<file path="config.mk">
export PLATFORM = asap7
export DESIGN_NAME = tone_arbiter
export DESIGN_NICKNAME = d
export VERILOG_FILES = /design/src/rtl/tone_arbiter.sv
export SDC_FILE = /design/constraint.sdc
export NUM_CORES = 1
export LEC_CHECK = 0
export ABC_AREA = 1
export BUFFER_PORTS_ARGS = -buffer_cell BUFx2_ASAP7_75t_R
export CAP_MARGIN = 20
export CORE_ASPECT_RATIO = 1.2
export CORE_UTILIZATION = 30
export CORNER = BC
export DETAILED_ROUTE_END_ITERATION = 16
export PLACE_DENSITY = 0.54
export SLEW_MARGIN = 15
export SYNTH_ARGS = -nofsm -noshare
export SYNTH_HDL_FRONTEND = slang
export SYNTH_SLANG_ARGS = --single-unit
</file>
<file path="constraint.sdc">
# times in ps, capacitances in fF
create_clock -name iCLK -period 420 [get_ports iCLK]
set_input_delay 84 -clock iCLK [delete_from_list [all_inputs] [get_ports iCLK]]
set_output_delay 84 -clock iCLK [all_outputs]
set_load 5 [all_outputs]
</file>
<file path="src/rtl/tone_arbiter.sv">
// tone_arbiter: round-robin share of one square-wave tone generator among N_REQ note requesters
// Ports: iCLK/iRST (sync active-high), iREQ level requests, iHALF_PERIOD/iDURATION packed note data,
// oGNT/oDONE one-hot pulses, oBUSY in PLAY/GAP, oACTIVE_ID current requester, oSOUND speaker.
// Optional TONE_ARB_PREEMPT_EN: requester 0 aborts any other note and is granted next.
module tone_arbiter #(
  parameter int N_REQ     = 4,
  parameter int TICK_DIV  = 6_250_000,
  parameter int HP_W      = 21,
  parameter int DUR_W     = 9,
  parameter int GAP_TICKS = 1
) (
  input  logic                       iCLK,
  input  logic                       iRST,
  input  logic [N_REQ-1:0]           iREQ,
  input  logic [N_REQ*HP_W-1:0]      iHALF_PERIOD,
  input  logic [N_REQ*DUR_W-1:0]     iDURATION,
  output logic [N_REQ-1:0]           oGNT,
  output logic [N_REQ-1:0]           oDONE,
  output logic                       oBUSY,
  output logic [$clog2(N_REQ)-1:0]   oACTIVE_ID,
  output logic                       oSOUND
);
  localparam int IW = $clog2(N_REQ);
  localparam int TW = TICK_DIV > 1 ? $clog2(TICK_DIV) : 1;
  localparam int GW = GAP_TICKS > 1 ? $clog2(GAP_TICKS) : 1;
  typedef enum logic [1:0] {IDLE, PLAY, GAP} state_t;
  state_t            state_q;
  logic [IW-1:0]     last_q, id_q, win, idx, sel;
  logic [HP_W-1:0]   hp_q, tcnt_q;
  logic [DUR_W-1:0]  dur_q, dcnt_q, dlast;
  logic [TW-1:0]     tick_q;
  logic [GW-1:0]     gcnt_q;
  logic [N_REQ-1:0]  gnt_q, done_q;
  logic              snd_q, tick, frc, go;
`ifdef TONE_ARB_PREEMPT_EN
  logic              force_q;
  assign frc = force_q;
`else
  assign frc = 1'b0;
`endif
  // Iterate from farthest to nearest so the nearest requester after last_q wins.
  always_comb begin
    win = '0;
    idx = '0;
    for (int i = N_REQ; i >= 1; i--) begin
      idx = IW'((int'(last_q) + i) % N_REQ);
      if (iREQ[idx]) win = idx;
    end
  end
  assign sel   = frc ? '0 : win;
  assign go    = frc | (|iREQ);
  assign tick  = tick_q == TW'(TICK_DIV - 1);
  assign dlast = (dur_q == '0) ? '0 : dur_q - 1'b1;
  always_ff @(posedge iCLK) begin
    if (iRST) begin
      state_q <= IDLE;
      last_q  <= IW'(N_REQ - 1);
      id_q    <= '0;
      hp_q    <= '0;
      dur_q   <= '0;
      tcnt_q  <= '0;
      dcnt_q  <= '0;
      tick_q  <= '0;
      gcnt_q  <= '0;
      gnt_q   <= '0;
      done_q  <= '0;
      snd_q   <= 1'b0;
`ifdef TONE_ARB_PREEMPT_EN
      force_q <= 1'b0;
`endif
    end else begin
      gnt_q  <= '0;
      done_q <= '0;
      case (state_q)
        IDLE: if (go) begin
          hp_q    <= iHALF_PERIOD[sel*HP_W +: HP_W];
          dur_q   <= iDURATION[sel*DUR_W +: DUR_W];
          gnt_q   <= N_REQ'(1) << sel;
          id_q    <= sel;
          if (!frc) last_q <= sel;
          tcnt_q  <= '0;
          dcnt_q  <= '0;
          tick_q  <= '0;
          snd_q   <= 1'b0;
          state_q <= PLAY;
`ifdef TONE_ARB_PREEMPT_EN
          force_q <= 1'b0;
`endif
        end
        PLAY: begin
          tick_q <= tick ? '0 : tick_q + 1'b1;
          if (hp_q != '0) begin
            tcnt_q <= (tcnt_q == hp_q - 1'b1) ? '0 : tcnt_q + 1'b1;
            if (tcnt_q == hp_q - 1'b1) snd_q <= ~snd_q;
          end
          if (tick) begin
            dcnt_q <= dcnt_q + 1'b1;
            if (dcnt_q == dlast) begin
              state_q <= GAP;
              gcnt_q  <= '0;
              snd_q   <= 1'b0;
            end
          end
        end
        GAP: begin
          tick_q <= tick ? '0 : tick_q + 1'b1;
          snd_q  <= 1'b0;
          if (tick) begin
            gcnt_q <= gcnt_q + 1'b1;
            if (gcnt_q == GW'(GAP_TICKS - 1)) begin
              state_q <= IDLE;
              done_q  <= N_REQ'(1) << id_q;
            end
          end
        end
        default: state_q <= IDLE;
      endcase
`ifdef TONE_ARB_PREEMPT_EN
      // Abort wins over a coincident end of gap: the aborted note never reports done.
      if (state_q != IDLE && iREQ[0] && id_q != '0) begin
        state_q <= IDLE;
        snd_q   <= 1'b0;
        done_q  <= '0;
        force_q <= 1'b1;
      end
`endif
    end
  end
  assign oGNT       = gnt_q;
  assign oDONE      = done_q;
  assign oBUSY      = state_q != IDLE;
  assign oACTIVE_ID = id_q;
  assign oSOUND     = snd_q;
endmodule

</file>
==> reports/results.tsv, run 1 <==
stage	metric	value	unit
worst_setup_path	CP Capture Type	register	
sta	Final WS setup	79.1	ps
sta	final worst-path cycle share	81.2	%
layout	nets@finish	1176	
worst_setup_path	FF-to-FF Start	hp_q[1]$_SDFFE_PP0P_	
sta	Worst-Margin Slew	171	ps
floorplanning	die footprint	449	µm²
cts	H-tree depth	3	
layout	fraction of layout cells with a size suffix above 1	37.4	%
sta	Final Hold Fails	0	
route	routed via count	7843	
logic_synthesis	warnings from Yosys	1	
logic_synthesis	Synth area leader	DFFHQNx1	
logic_synthesis	syn_nets	1054	
worst_setup_path	CP Launch Type	register	
logic_synthesis	post-synthesis instance total	928	
sta	post-route minimum period	341	ps
cts	TritonCTS Sinks	99	
route	WL M3	1200	µm
power	cell area power density	16500	nW/µm²
sta	Setup TNS	0	ps
worst_setup_path	CP max-delay cell	NAND2x2	
worst_setup_path	FF-to-FF End	tcnt_q[19]$_SDFFE_PP0P_	
sta	final setup fails	0	
logic_synthesis	most common cell in the netlist	INVx1	
worst_setup_path	worst-case reg-to-reg path depth	12	
outcome	status	completed	
logic_synthesis	register area share after synthesis	26.1	%
floorplanning	chip width	19.5	µm
cts	worst skew pair latency	51	ps
logic_synthesis	Unique masters post-synth	34	
worst_hold_path	hold worst-path end	oDONE[0]$_SDFF_PP0_	
job	Max-Cap Viols	0	
global_routing	GRT Util Overall	6.97	%
worst_hold_path	Min-Delay Path Class	reg2reg	
floorplanning	die height	23.0	µm
route	DRC	0	
layout	ant diodes	0	
cts	clock buffer depth	2	
worst_setup_path	WP data required	467	ps
worst_setup_path	CP arrival	387	ps
route	M4 routed WL	196	µm
global_routing	vias in the first global route	7703	
placement	PortBufs	137	
route	routed length on M2	1060	µm
sta	Post-Route Skew	4.29	ps
global_routing	first-pass GRT wire length	4000	µm
route	drt first pass iters	3	
route	WL per Instance	2.09	µm
cts	number of gates resized after cts	0	
floorplanning	row cnt	77	
cts	hold_buf cts	0	
placement	pre-CTS setup slack	80.4	ps
worst_setup_path	Largest delay share family, worst path	simple AND/OR/NAND/NOR gates	
cts	Worst-path clk slew	24	ps
cts	CTS tree	built	
cts	post-CTS setup buffers	0	
placement	gpl congestion	0.551	
worst_hold_path	hold path cells	1	
route	DRT antenna net count	0	
cts	clock root buffer master	BUFx4	
worst_hold_path	hold path start	oACTIVE_ID[0]$_SDFFE_PP0P_	
worst_setup_path	Critical Path Most Common Cell	NAND2x2	
worst_setup_path	CP cell instances	NAND2x2 -> NOR2x2 -> NAND2x2 -> NOR2x2 -> NAND3x2 -> NOR2x2 -> AOI21x1 -> INVx3 -> NAND2x2 -> NAND2x2 -> NAND2x2 -> NOR2x2	
sta	Rel. slew slack	46.6	%
route	1st-iter DRT viols	89	
logic_synthesis	Avg Inst Size Synth	0.119	µm²
worst_setup_path	slowest stage delay, CP	62	ps
worst_setup_path	buffers plus inverters on the worst setup path	1	
sta	Fmax achieved	2930	MHz
placement	post-DP HPWL	2080	µm
layout	Layout area overhead	13.8	%
global_routing	gr ovfl total	0	
layout	Fillers	1849	
route	drt via density	6.49	
logic_synthesis	FFs w/ async S/R, synth	0	%
layout	Post-Route Utilization	34.7	%
worst_setup_path	CP max FO	20	
worst_setup_path	Setup CP Type	reg2reg	
sta	fin. max-slew vios	0	
global_routing	largest net degree at the start of global routing	63	
logic_synthesis	Synth Flop Type	DFFHQNx1	
sta	unrepaired setup endpoints after global routing	no	
logic_synthesis	FF+latch count, synth	99	
floorplanning	core area	363	µm²
floorplanning	I/O pin total	138	
logic_synthesis	Synth top area share	26.1	%
power	LEAKAGE	78.3	nW
power	Max IR drop VDD	5330	µV
logic_synthesis	Synth Cell Area	110	µm²
logic_synthesis	top cells by count, synth	INVx1, DFFHQNx1, NAND2x1, OA21x2, NOR2x1	
worst_setup_path	reg2reg setup slack	79	ps
route	WL final	2530	µm
cts	Inserted Clock Buffers	9	
floorplanning	initial core utilization	30.5	%
logic_synthesis	Area contributors post-synth	DFFHQNx1, OAI21x1, OA21x2	
-- cells by family (layout without fill, tap and decap cells) --
| family | count (synthesis) | in the layout | synth area share, % |
|---|---|---|---|
| AND/OR/NAND/NOR | 344 | 344 | 31.1 |
| buffers and inverters | 166 | 293 | 8.00 |
| AO/OA/AOI/OAI | 275 | 275 | 28.3 |
| flip-flops | 99 | 99 | 26.1 |
| XOR/XNOR | 44 | 44 | 6.45 |
-- registers in the layout, summed over array words and instances, names as in the netlist, 2 cells and up --
name,count
oACTIVE_ID,2
tcnt_q,21
oGNT,4
tick_q,23
oDONE,4
last_q,2
state_q,2
dur_q,9
hp_q,21
dcnt_q,9
-- worst max path at each step --
stage,startpoint,endpoint,slack (ps),cells past startpoint
after global routing,hp_q[1]$_SDFFE_PP0P_,tcnt_q[17]$_SDFFE_PP0P_,62,12
final,hp_q[1]$_SDFFE_PP0P_,tcnt_q[19]$_SDFFE_PP0P_,79,12
after detailed placement,hp_q[1]$_SDFFE_PP0P_,tcnt_q[17]$_SDFFE_PP0P_,80,12
after floorplan,iREQ[0],dur_q[8]$_SDFFE_PP0P_,135,8
after global placement,hp_q[4]$_SDFFE_PP0P_,tcnt_q[19]$_SDFFE_PP0P_,84,12
after CTS,hp_q[4]$_SDFFE_PP0P_,tcnt_q[17]$_SDFFE_PP0P_,84,12
-- cell usage in the layout (no fill, tap or decap), drive strengths merged --
| cell | instances |
|---|---|
| BUF | 162 |
| INV | 130 |
| DFFHQN | 99 |
| NOR2 | 97 |
| NAND2 | 91 |
| OA21 | 73 |
| OAI21 | 65 |
| AOI21 | 63 |
| XOR2 | 41 |
| AND2 | 39 |
| OR2 | 37 |
| AO21 | 31 |
| AOI22 | 31 |
| AND3 | 29 |
| NAND3 | 14 |
| NOR3 | 9 |
| AND4 | 8 |
| OR4 | 8 |
| AND5 | 7 |
| OA211 | 6 |
| AOI211 | 3 |
| OR3 | 3 |
| XNOR2 | 3 |
| OR5 | 2 |
| OAI22 | 2 |
| AO22 | 1 |
| CKINVDC | 1 |
-- report_power, final --
group	switching [mW]	leakage, nW	total [mW]	internal [mW]
clock network	0.131	2.51	0.304	0.173
registers	0.0608	16.2	0.507	0.446
logic	0.726	59.6	1.26	0.533
-- layer usage --
metal  global-route usage (%)  part of all wire, %
M7                          0                    0
M5                       1.86                  2.9
M6                          0                    0
M3                       13.7                   47
M2                       15.6                   42
M4                       2.93                  7.7
-- through the flow --
| stage | std cells | hold WS (ps) | cell area [µm²] | power, mW |
|---|---|---|---|---|
| final | 1209 | 41.1 | 126 | 2.07 |
| after global routing | 1209 | 42.2 | 126 | 2.16 |
| after CTS | 1209 | 42.0 | 126 | 2.09 |
| after detailed placement | 1193 | 41.5 | 123 | 1.79 |
| after global placement | 1193 | 41.5 | 123 | 1.79 |
| after floorplan | 928 | 39.7 | 110 | 1.67 |
-- final cells by class --
type	count	area, µm²	area share, %
clock buffers	15	2.65	2.11
flip-flops and latches	99	28.9	23.0
repair buffers	147	10.9	8.64
well taps	154	4.49	3.57
inverters	130	5.74	4.57
multi-input cells	663	72.8	57.9
clock inverters	1	0.321	0.255
Power figures use the tool's default switching activity.
==> run 2: changes to the inputs <==
Clock period 420 ps to 330 ps, I/O delays scaled along.
==> run 2 against run 1 <==
Against the previous run: total power is 26% higher; first-iteration DRC count is 83% higher; sequential power is 26% higher; die area stayed put; combinational power is 29% higher; cell count is 0.83% higher; sequential cell count stayed put.
==> reports/results.tsv, run 2 (same netlist as run 1, synthesis figures left out) <==
stage	metric	value	unit	change
sta	Final Hold Fails	0		unchanged
layout	ant diodes	0		unchanged
cts	clock root buffer master	BUFx4		unchanged
placement	gpl congestion	0.550		was 0.551
global_routing	vias in the first global route	7694		was 7703
cts	worst skew pair latency	52	ps	was 51 ps
layout	nets@finish	1186		was 1176
worst_hold_path	hold path cells	3		was 1
power	internal power	1.44	mW	was 1.15 mW
route	1st-iter DRT viols	163		was 89
power	clock share of power	13.3	%	was 14.7%
worst_hold_path	hold worst-path end	hp_q[11]$_SDFFE_PP0P_		was oDONE[0]$_SDFF_PP0_
cts	H-tree depth	3		unchanged
layout	Layout area overhead	14.2	%	was 13.8%
floorplanning	core area	363	µm²	unchanged
sta	final worst-path cycle share	93.0	%	was 81.2%
global_routing	gr ovfl total	0		unchanged
sta	Worst-Margin Slew	107	ps	was 171 ps
power	sequential share of power	24.5	%	about the same
power	combinational power share	62.1	%	was 60.8%
sta	fin. max-slew vios	0		unchanged
cts	Inserted Clock Buffers	9		unchanged
sta	Setup TNS	0	ps	unchanged
cts	number of gates resized after cts	0		unchanged
global_routing	GRT Util Overall	6.95	%	was 6.97%
worst_setup_path	CP arrival	348	ps	was 387 ps
floorplanning	I/O pin total	138		unchanged
floorplanning	chip width	19.5	µm	unchanged
worst_setup_path	FF-to-FF Start	hp_q[1]$_SDFFE_PP0P_		unchanged
worst_setup_path	CP Capture Type	register		unchanged
outcome	status	completed		unchanged
placement	Placement Cell Area	124	µm²	was 123 µm²
power	Max IR drop VDD	5770	µV	was 5330 µV
job	Max-Cap Viols	0		unchanged
worst_setup_path	CP max FO	10		was 20
sta	Post-Route Skew	4.21	ps	was 4.29 ps
power	Final Total Pwr	2.61	mW	was 2.07 mW
floorplanning	initial core utilization	30.5	%	unchanged
cts	CTS tree	built		unchanged
floorplanning	row cnt	77		unchanged
worst_setup_path	FF-to-FF End	tcnt_q[19]$_SDFFE_PP0P_		unchanged
sta	post-route minimum period	307	ps	was 341 ps
global_routing	first-pass GRT wire length	3980	µm	was 4000 µm
route	WL final	2510	µm	was 2530 µm
layout	multi-input logic area	72.8	µm²	unchanged
floorplanning	die footprint	449	µm²	unchanged
worst_hold_path	Min-Delay Path Class	in2reg		was reg2reg
worst_setup_path	Critical path origin	hp_q[1]$_SDFFE_PP0P_		unchanged
placement	PortBufs	137		unchanged
route	drt first pass iters	2		was 3
sta	final setup fails	0		unchanged
cts	hold_buf cts	0		unchanged
route	routed via count	7985		was 7843
cts	Worst-path clk slew	23	ps	was 24 ps
worst_hold_path	hold path start	iHALF_PERIOD[11]		was oACTIVE_ID[0]$_SDFFE_PP0P_
layout	Fillers	1794		was 1849
worst_setup_path	reg2reg setup slack	23	ps	was 79 ps
layout	top flop regs	tick_q (23), hp_q (21), tcnt_q (21)		unchanged
layout	commonest non-fill, non-tap cells in the layout	BUFx2, INVx1, DFFHQNx1, NAND2x1, OA21x2		unchanged
route	WL per Instance	2.06	µm	was 2.09 µm
layout	Post-Route Utilization	34.8	%	was 34.7%
route	drt via density	6.55		was 6.49
power	switching share of power	44.9	%	was 44.3%
layout	number of flip-flops under the largest register name	23		unchanged
power	P_sw	1.17	mW	was 0.918 mW
worst_setup_path	CP Launch Type	register		unchanged
placement	post-DP HPWL	2090	µm	was 2080 µm
layout	fraction of layout cells with a size suffix above 1	38.0	%	was 37.4%
sta	Fmax achieved	3260	MHz	was 2930 MHz
worst_setup_path	WP data required	371	ps	was 467 ps
route	DRT antenna net count	0		unchanged
cts	TritonCTS Sinks	99		unchanged
layout	register area	28.9	µm²	unchanged
floorplanning	die height	23.0	µm	unchanged
route	DRC	0		unchanged
layout	Largest Register	tick_q		unchanged
worst_setup_path	worst-case reg-to-reg path depth	14		was 12
layout	commonest non-fill, non-tap cell in the layout	BUFx2		unchanged
power	LEAKAGE	78.8	nW	was 78.3 nW
sta	unrepaired setup endpoints after global routing	no		unchanged
sta	Rel. slew slack	66.6	%	was 46.6%
global_routing	largest net degree at the start of global routing	39		was 63
layout	post-layout instance area	126	µm²	about the same
cts	clock buffer depth	2		unchanged
power	cell area power density	20700	nW/µm²	was 16500 nW/µm²
worst_setup_path	Setup CP Type	reg2reg		unchanged
cts	post-CTS setup buffers	0		unchanged
[run 2: cell count changes in the layout (fill, tap and decap cells not counted)]
cell / before / now
INVx5: 0 / 1
BUFx6f: 0 / 2
BUFx24: 3 / 2
BUFx3: 10 / 18
BUFx2: 138 / 137
INVx3: 1 / 3
CKINVDCx5p33: 1 / 0
[run 2: per-layer routing]
metal	track usage [%]	vias to the layer above	wire [µm]
M5	1.97	0	83
M3	13.7	329	1200
M4	3.23	74	247
M6	0	0	0
M2	15.1	4274	983
M1	-	3308	-
M7	0	-	0
[run 2: cell type report]
| type | count | area share, % |
|---|---|---|
| tap | 154 | 3.56 |
| sequential | 99 | 22.9 |
| clock inverter | 3 | 0.197 |
| clock buffer | 13 | 1.70 |
| inverter | 130 | 4.55 |
| timing repair buffer | 157 | 9.40 |
| multi-input combinational | 663 | 57.7 |
[run 2: critical path: stages (launching register included)]
cell	delay, ps
DFFHQNx1	50
NAND2x2	17
NOR2x2	19
NAND2x2	23
NOR2x2	22
NAND3x2	21
NOR2x2	14
NOR2x1	16
OAI21x1	11
NAND3x1	16
OAI21x1	12
NAND2x2	14
NAND2x2	8
BUFx3	31
NOR2x2	11
[run 2: power groups by stage]
stage,Clock [mW],Sequential [mW],Combinational [mW]
finish,0.349,0.641,1.62
detailed placement,0,0.663,1.64
floorplan,0,0.650,1.48
global route,0.366,0.648,1.71
CTS,0.354,0.643,1.64
global placement,0,0.662,1.63
[run 2: worst max-delay path by stage]
| stage | endpoint | slack (ps) | cells past startpoint |
|---|---|---|---|
| 6_report | tcnt_q[19]$_SDFFE_PP0P_ | 23 | 14 |
| 5_1_grt | tcnt_q[17]$_SDFFE_PP0P_ | 8 | 14 |
| 4_1_cts | tcnt_q[17]$_SDFFE_PP0P_ | 25 | 14 |
| 3_5_place_dp | tcnt_q[17]$_SDFFE_PP0P_ | 24 | 13 |
| 3_3_place_gp | tcnt_q[17]$_SDFFE_PP0P_ | 29 | 13 |
| 2_1_floorplan | tcnt_q[0]$_SDFFE_PP0P_ | 56 | 14 |
[run 2: per-stage QoR]
| stage | hold WS [ps] | setup slack, ps | std cells |
|---|---|---|---|
| finish | 27.1 | 23.0 | 1219 |
| global route | 24.7 | 7.93 | 1219 |
| CTS | 24.1 | 24.6 | 1219 |
| detailed placement | 41.2 | 23.6 | 1203 |
| global placement | 41.4 | 28.6 | 1203 |
| floorplan | 39.7 | 55.5 | 928 |
==> run 3: changes to the inputs <==
Settings changed: BUFFER_PORTS_ARGS -buffer_cell BUFx2_ASAP7_75t_R to default, CAP_MARGIN 20 to 15, DONT_BUFFER_PORTS from default to 1, PLACE_DENSITY 0.54 to 0.5.
==> run 3 against run 2 <==
Against the previous run: combinational power is 2% lower; wire length shrank 0.56%; critical endpoint is now tcnt_q[1]$_SDFFE_PP0P_; sequential share of layout area increased by 2.1 points; largest cell class unchanged; first-iteration DRC count shrank 15%; critical path type unchanged; setup slack improved by 7.8 ps; highest routed layer unchanged; register-to-register slack better by 8 ps.
==> reports/results.tsv, run 3 (same netlist as run 1, synthesis figures left out) <==
stage	metric	value	unit	change
outcome	status	completed		unchanged
sta	final worst-path cycle share	90.7	%	was 93.0%
cts	clock buffer depth	2		unchanged
route	DRC	0		unchanged
global_routing	GRT Util Overall	6.94	%	was 6.95%
worst_setup_path	CP Launch Type	register		unchanged
global_routing	gr ovfl total	0		unchanged
layout	nets@finish	1047		was 1186
cts	Worst-path clk slew	22	ps	was 23 ps
layout	post-layout instance area	116	µm²	was 126 µm²
floorplanning	die footprint	449	µm²	unchanged
cts	Inserted Clock Buffers	9		unchanged
layout	post-route insts no fill	1080		was 1219
cts	post-CTS setup buffers	0		unchanged
sta	final setup fails	0		unchanged
worst_setup_path	CP max-delay cell	DFFHQNx1		unchanged
global_routing	vias in the first global route	7205		was 7694
cts	clock root buffer master	BUFx4		unchanged
placement	gpl congestion	0.568		was 0.550
power	Max IR drop VDD	5490	µV	was 5770 µV
route	WL final	2500	µm	was 2510 µm
sta	Worst-Margin Slew	97.2	ps	was 107 ps
placement	Cells after DPL	1064		was 1203
route	drt via density	6.81		was 6.55
worst_setup_path	WP data required	372	ps	was 371 ps
worst_hold_path	Min-Delay Path Class	in2reg		unchanged
sta	post-route minimum period	299	ps	was 307 ps
power	Final Total Pwr	2.53	mW	was 2.61 mW
placement	post-DP HPWL	2040	µm	was 2090 µm
worst_setup_path	reg2reg setup slack	31	ps	was 23 ps
worst_setup_path	Largest delay share family, worst path	simple AND/OR/NAND/NOR gates		unchanged
route	DRT antenna net count	0		unchanged
route	1st-iter DRT viols	138		was 163
worst_setup_path	CP cell instances	NAND2x2 -> NOR2x2 -> NAND2x2 -> NOR2x2 -> NAND3x2 -> NOR2x2 -> NOR2x1 -> OAI21x1 -> NAND3x1 -> OAI21x1 -> NAND2x2 -> NAND2x2 -> BUFx3 -> NOR2x2		unchanged
route	WL M3	1210	µm	was 1200 µm
route	routed length on M2	969	µm	was 983 µm
sta	fin. max-slew vios	0		unchanged
power	cell area power density	21800	nW/µm²	was 20700 nW/µm²
layout	fraction of layout cells with a size suffix above 1	28.7	%	was 38.0%
power	LEAKAGE	72.3	nW	was 78.8 nW
layout	commonest non-fill, non-tap cell in the layout	INVx1		was BUFx2
floorplanning	initial core utilization	30.5	%	unchanged
route	drt first pass iters	4		was 2
floorplanning	die height	23.0	µm	unchanged
worst_setup_path	CP arrival	341	ps	was 348 ps
global_routing	first-pass GRT wire length	3910	µm	was 3980 µm
floorplanning	core area	363	µm²	unchanged
layout	top flop regs	tick_q (23), hp_q (21), tcnt_q (21)		unchanged
cts	CTS tree	built		unchanged
sta	unrepaired setup endpoints after global routing	no		unchanged
layout	number of flip-flops under the largest register name	23		unchanged
layout	ant diodes	0		unchanged
floorplanning	I/O pin total	138		unchanged
worst_setup_path	CP Capture Type	register		unchanged
route	routed via count	7356		was 7985
placement	PortBufs	0		was 137
cts	number of gates resized after cts	0		unchanged
placement	Placement Cell Area	114	µm²	was 124 µm²
layout	commonest non-fill, non-tap cells in the layout	INVx1, DFFHQNx1, NAND2x1, OA21x2, NOR2x1		was BUFx2, INVx1, DFFHQNx1, NAND2x1, OA21x2
sta	Final Hold Fails	0		unchanged
floorplanning	chip width	19.5	µm	unchanged
cts	H-tree depth	3		unchanged
worst_setup_path	CP max FO	8		was 10
sta	Rel. slew slack	69.6	%	was 66.6%
job	Max-Cap Viols	0		unchanged
worst_setup_path	slowest stage delay, CP	50	ps	about the same
cts	worst skew pair latency	52	ps	about the same
worst_setup_path	buffers plus inverters on the worst setup path	1		unchanged
sta	Fmax achieved	3340	MHz	was 3260 MHz
route	WL per Instance	2.31	µm	was 2.06 µm
global_routing	largest net degree at the start of global routing	42		was 39
sta	Setup TNS	0	ps	unchanged
floorplanning	row cnt	77		unchanged
cts	TritonCTS Sinks	99		unchanged
worst_setup_path	Setup CP Type	reg2reg		unchanged
sta	Post-Route Skew	4.44	ps	was 4.21 ps
layout	Layout area overhead	4.75	%	was 14.2%
cts	hold_buf cts	0		unchanged
route	M4 routed WL	245	µm	was 247 µm
layout	Largest Register	tick_q		unchanged
==> run 3: changes by cell type in the layout (fill, tap and decap cells not counted), sizes merged <==
cell / delta
BUF: -138
INV: -1
==> run 3: power breakdown <==
group          switching [mW]  total, mW  internal [mW]
sequential             0.0721      0.640          0.568
combinational           0.913       1.58          0.666
clock                   0.161      0.309          0.147
total                    1.15       2.53           1.38
==> run 3: per-layer routing <==
metal	track usage, %	share of wire, %	vias up
M1	-	-	3032
M2	14.5	39	3947
M3	13.8	48	310
M4	3.89	9.8	67
M5	1.77	3.2	0
M6	0	0	0
M7	0	0	-
==> run 3: per-stage QoR <==
step	utilization (%)	setup slack [ps]	hold WS, ps
6_report	31.9	30.7	10.8
3_3_place_gp	31.3	32.7	41.8
4_1_cts	31.9	30.7	5.09
3_5_place_dp	31.3	29.2	42.0
2_1_floorplan	-	55.5	39.7
5_1_grt	31.9	16.0	3.78
==> run 3: cell type report <==
type / count / area, µm²
Fill cell: 1755 / 247
Multi-Input combinational cell: 663 / 72.8
Sequential cell: 99 / 28.9
Inverter: 130 / 5.74
Tap cell: 154 / 4.49
Clock buffer: 14 / 1.90
Timing Repair Buffer: 18 / 1.81
Clock inverter: 2 / 0.146
==> run 3: worst reg2reg max path: cells and delay by family, from the launching register on <==
family          cells  stage delay (ps)
buf+inv             1               30
compound gates      2               22
simple gates       11              189
flops               1               50
==> run 3: path summary, 6_finish.rpt <==
check,start,to,cells past startpoint
max,hp_q[1]$_SDFFE_PP0P_,tcnt_q[1]$_SDFFE_PP0P_,14
min,iRST,tick_q[21]$_SDFFE_PP0P_,1
max reg2reg,hp_q[1]$_SDFFE_PP0P_,tcnt_q[1]$_SDFFE_PP0P_,14
min reg2reg,oACTIVE_ID[0]$_SDFFE_PP0P_,oDONE[0]$_SDFF_PP0_,1
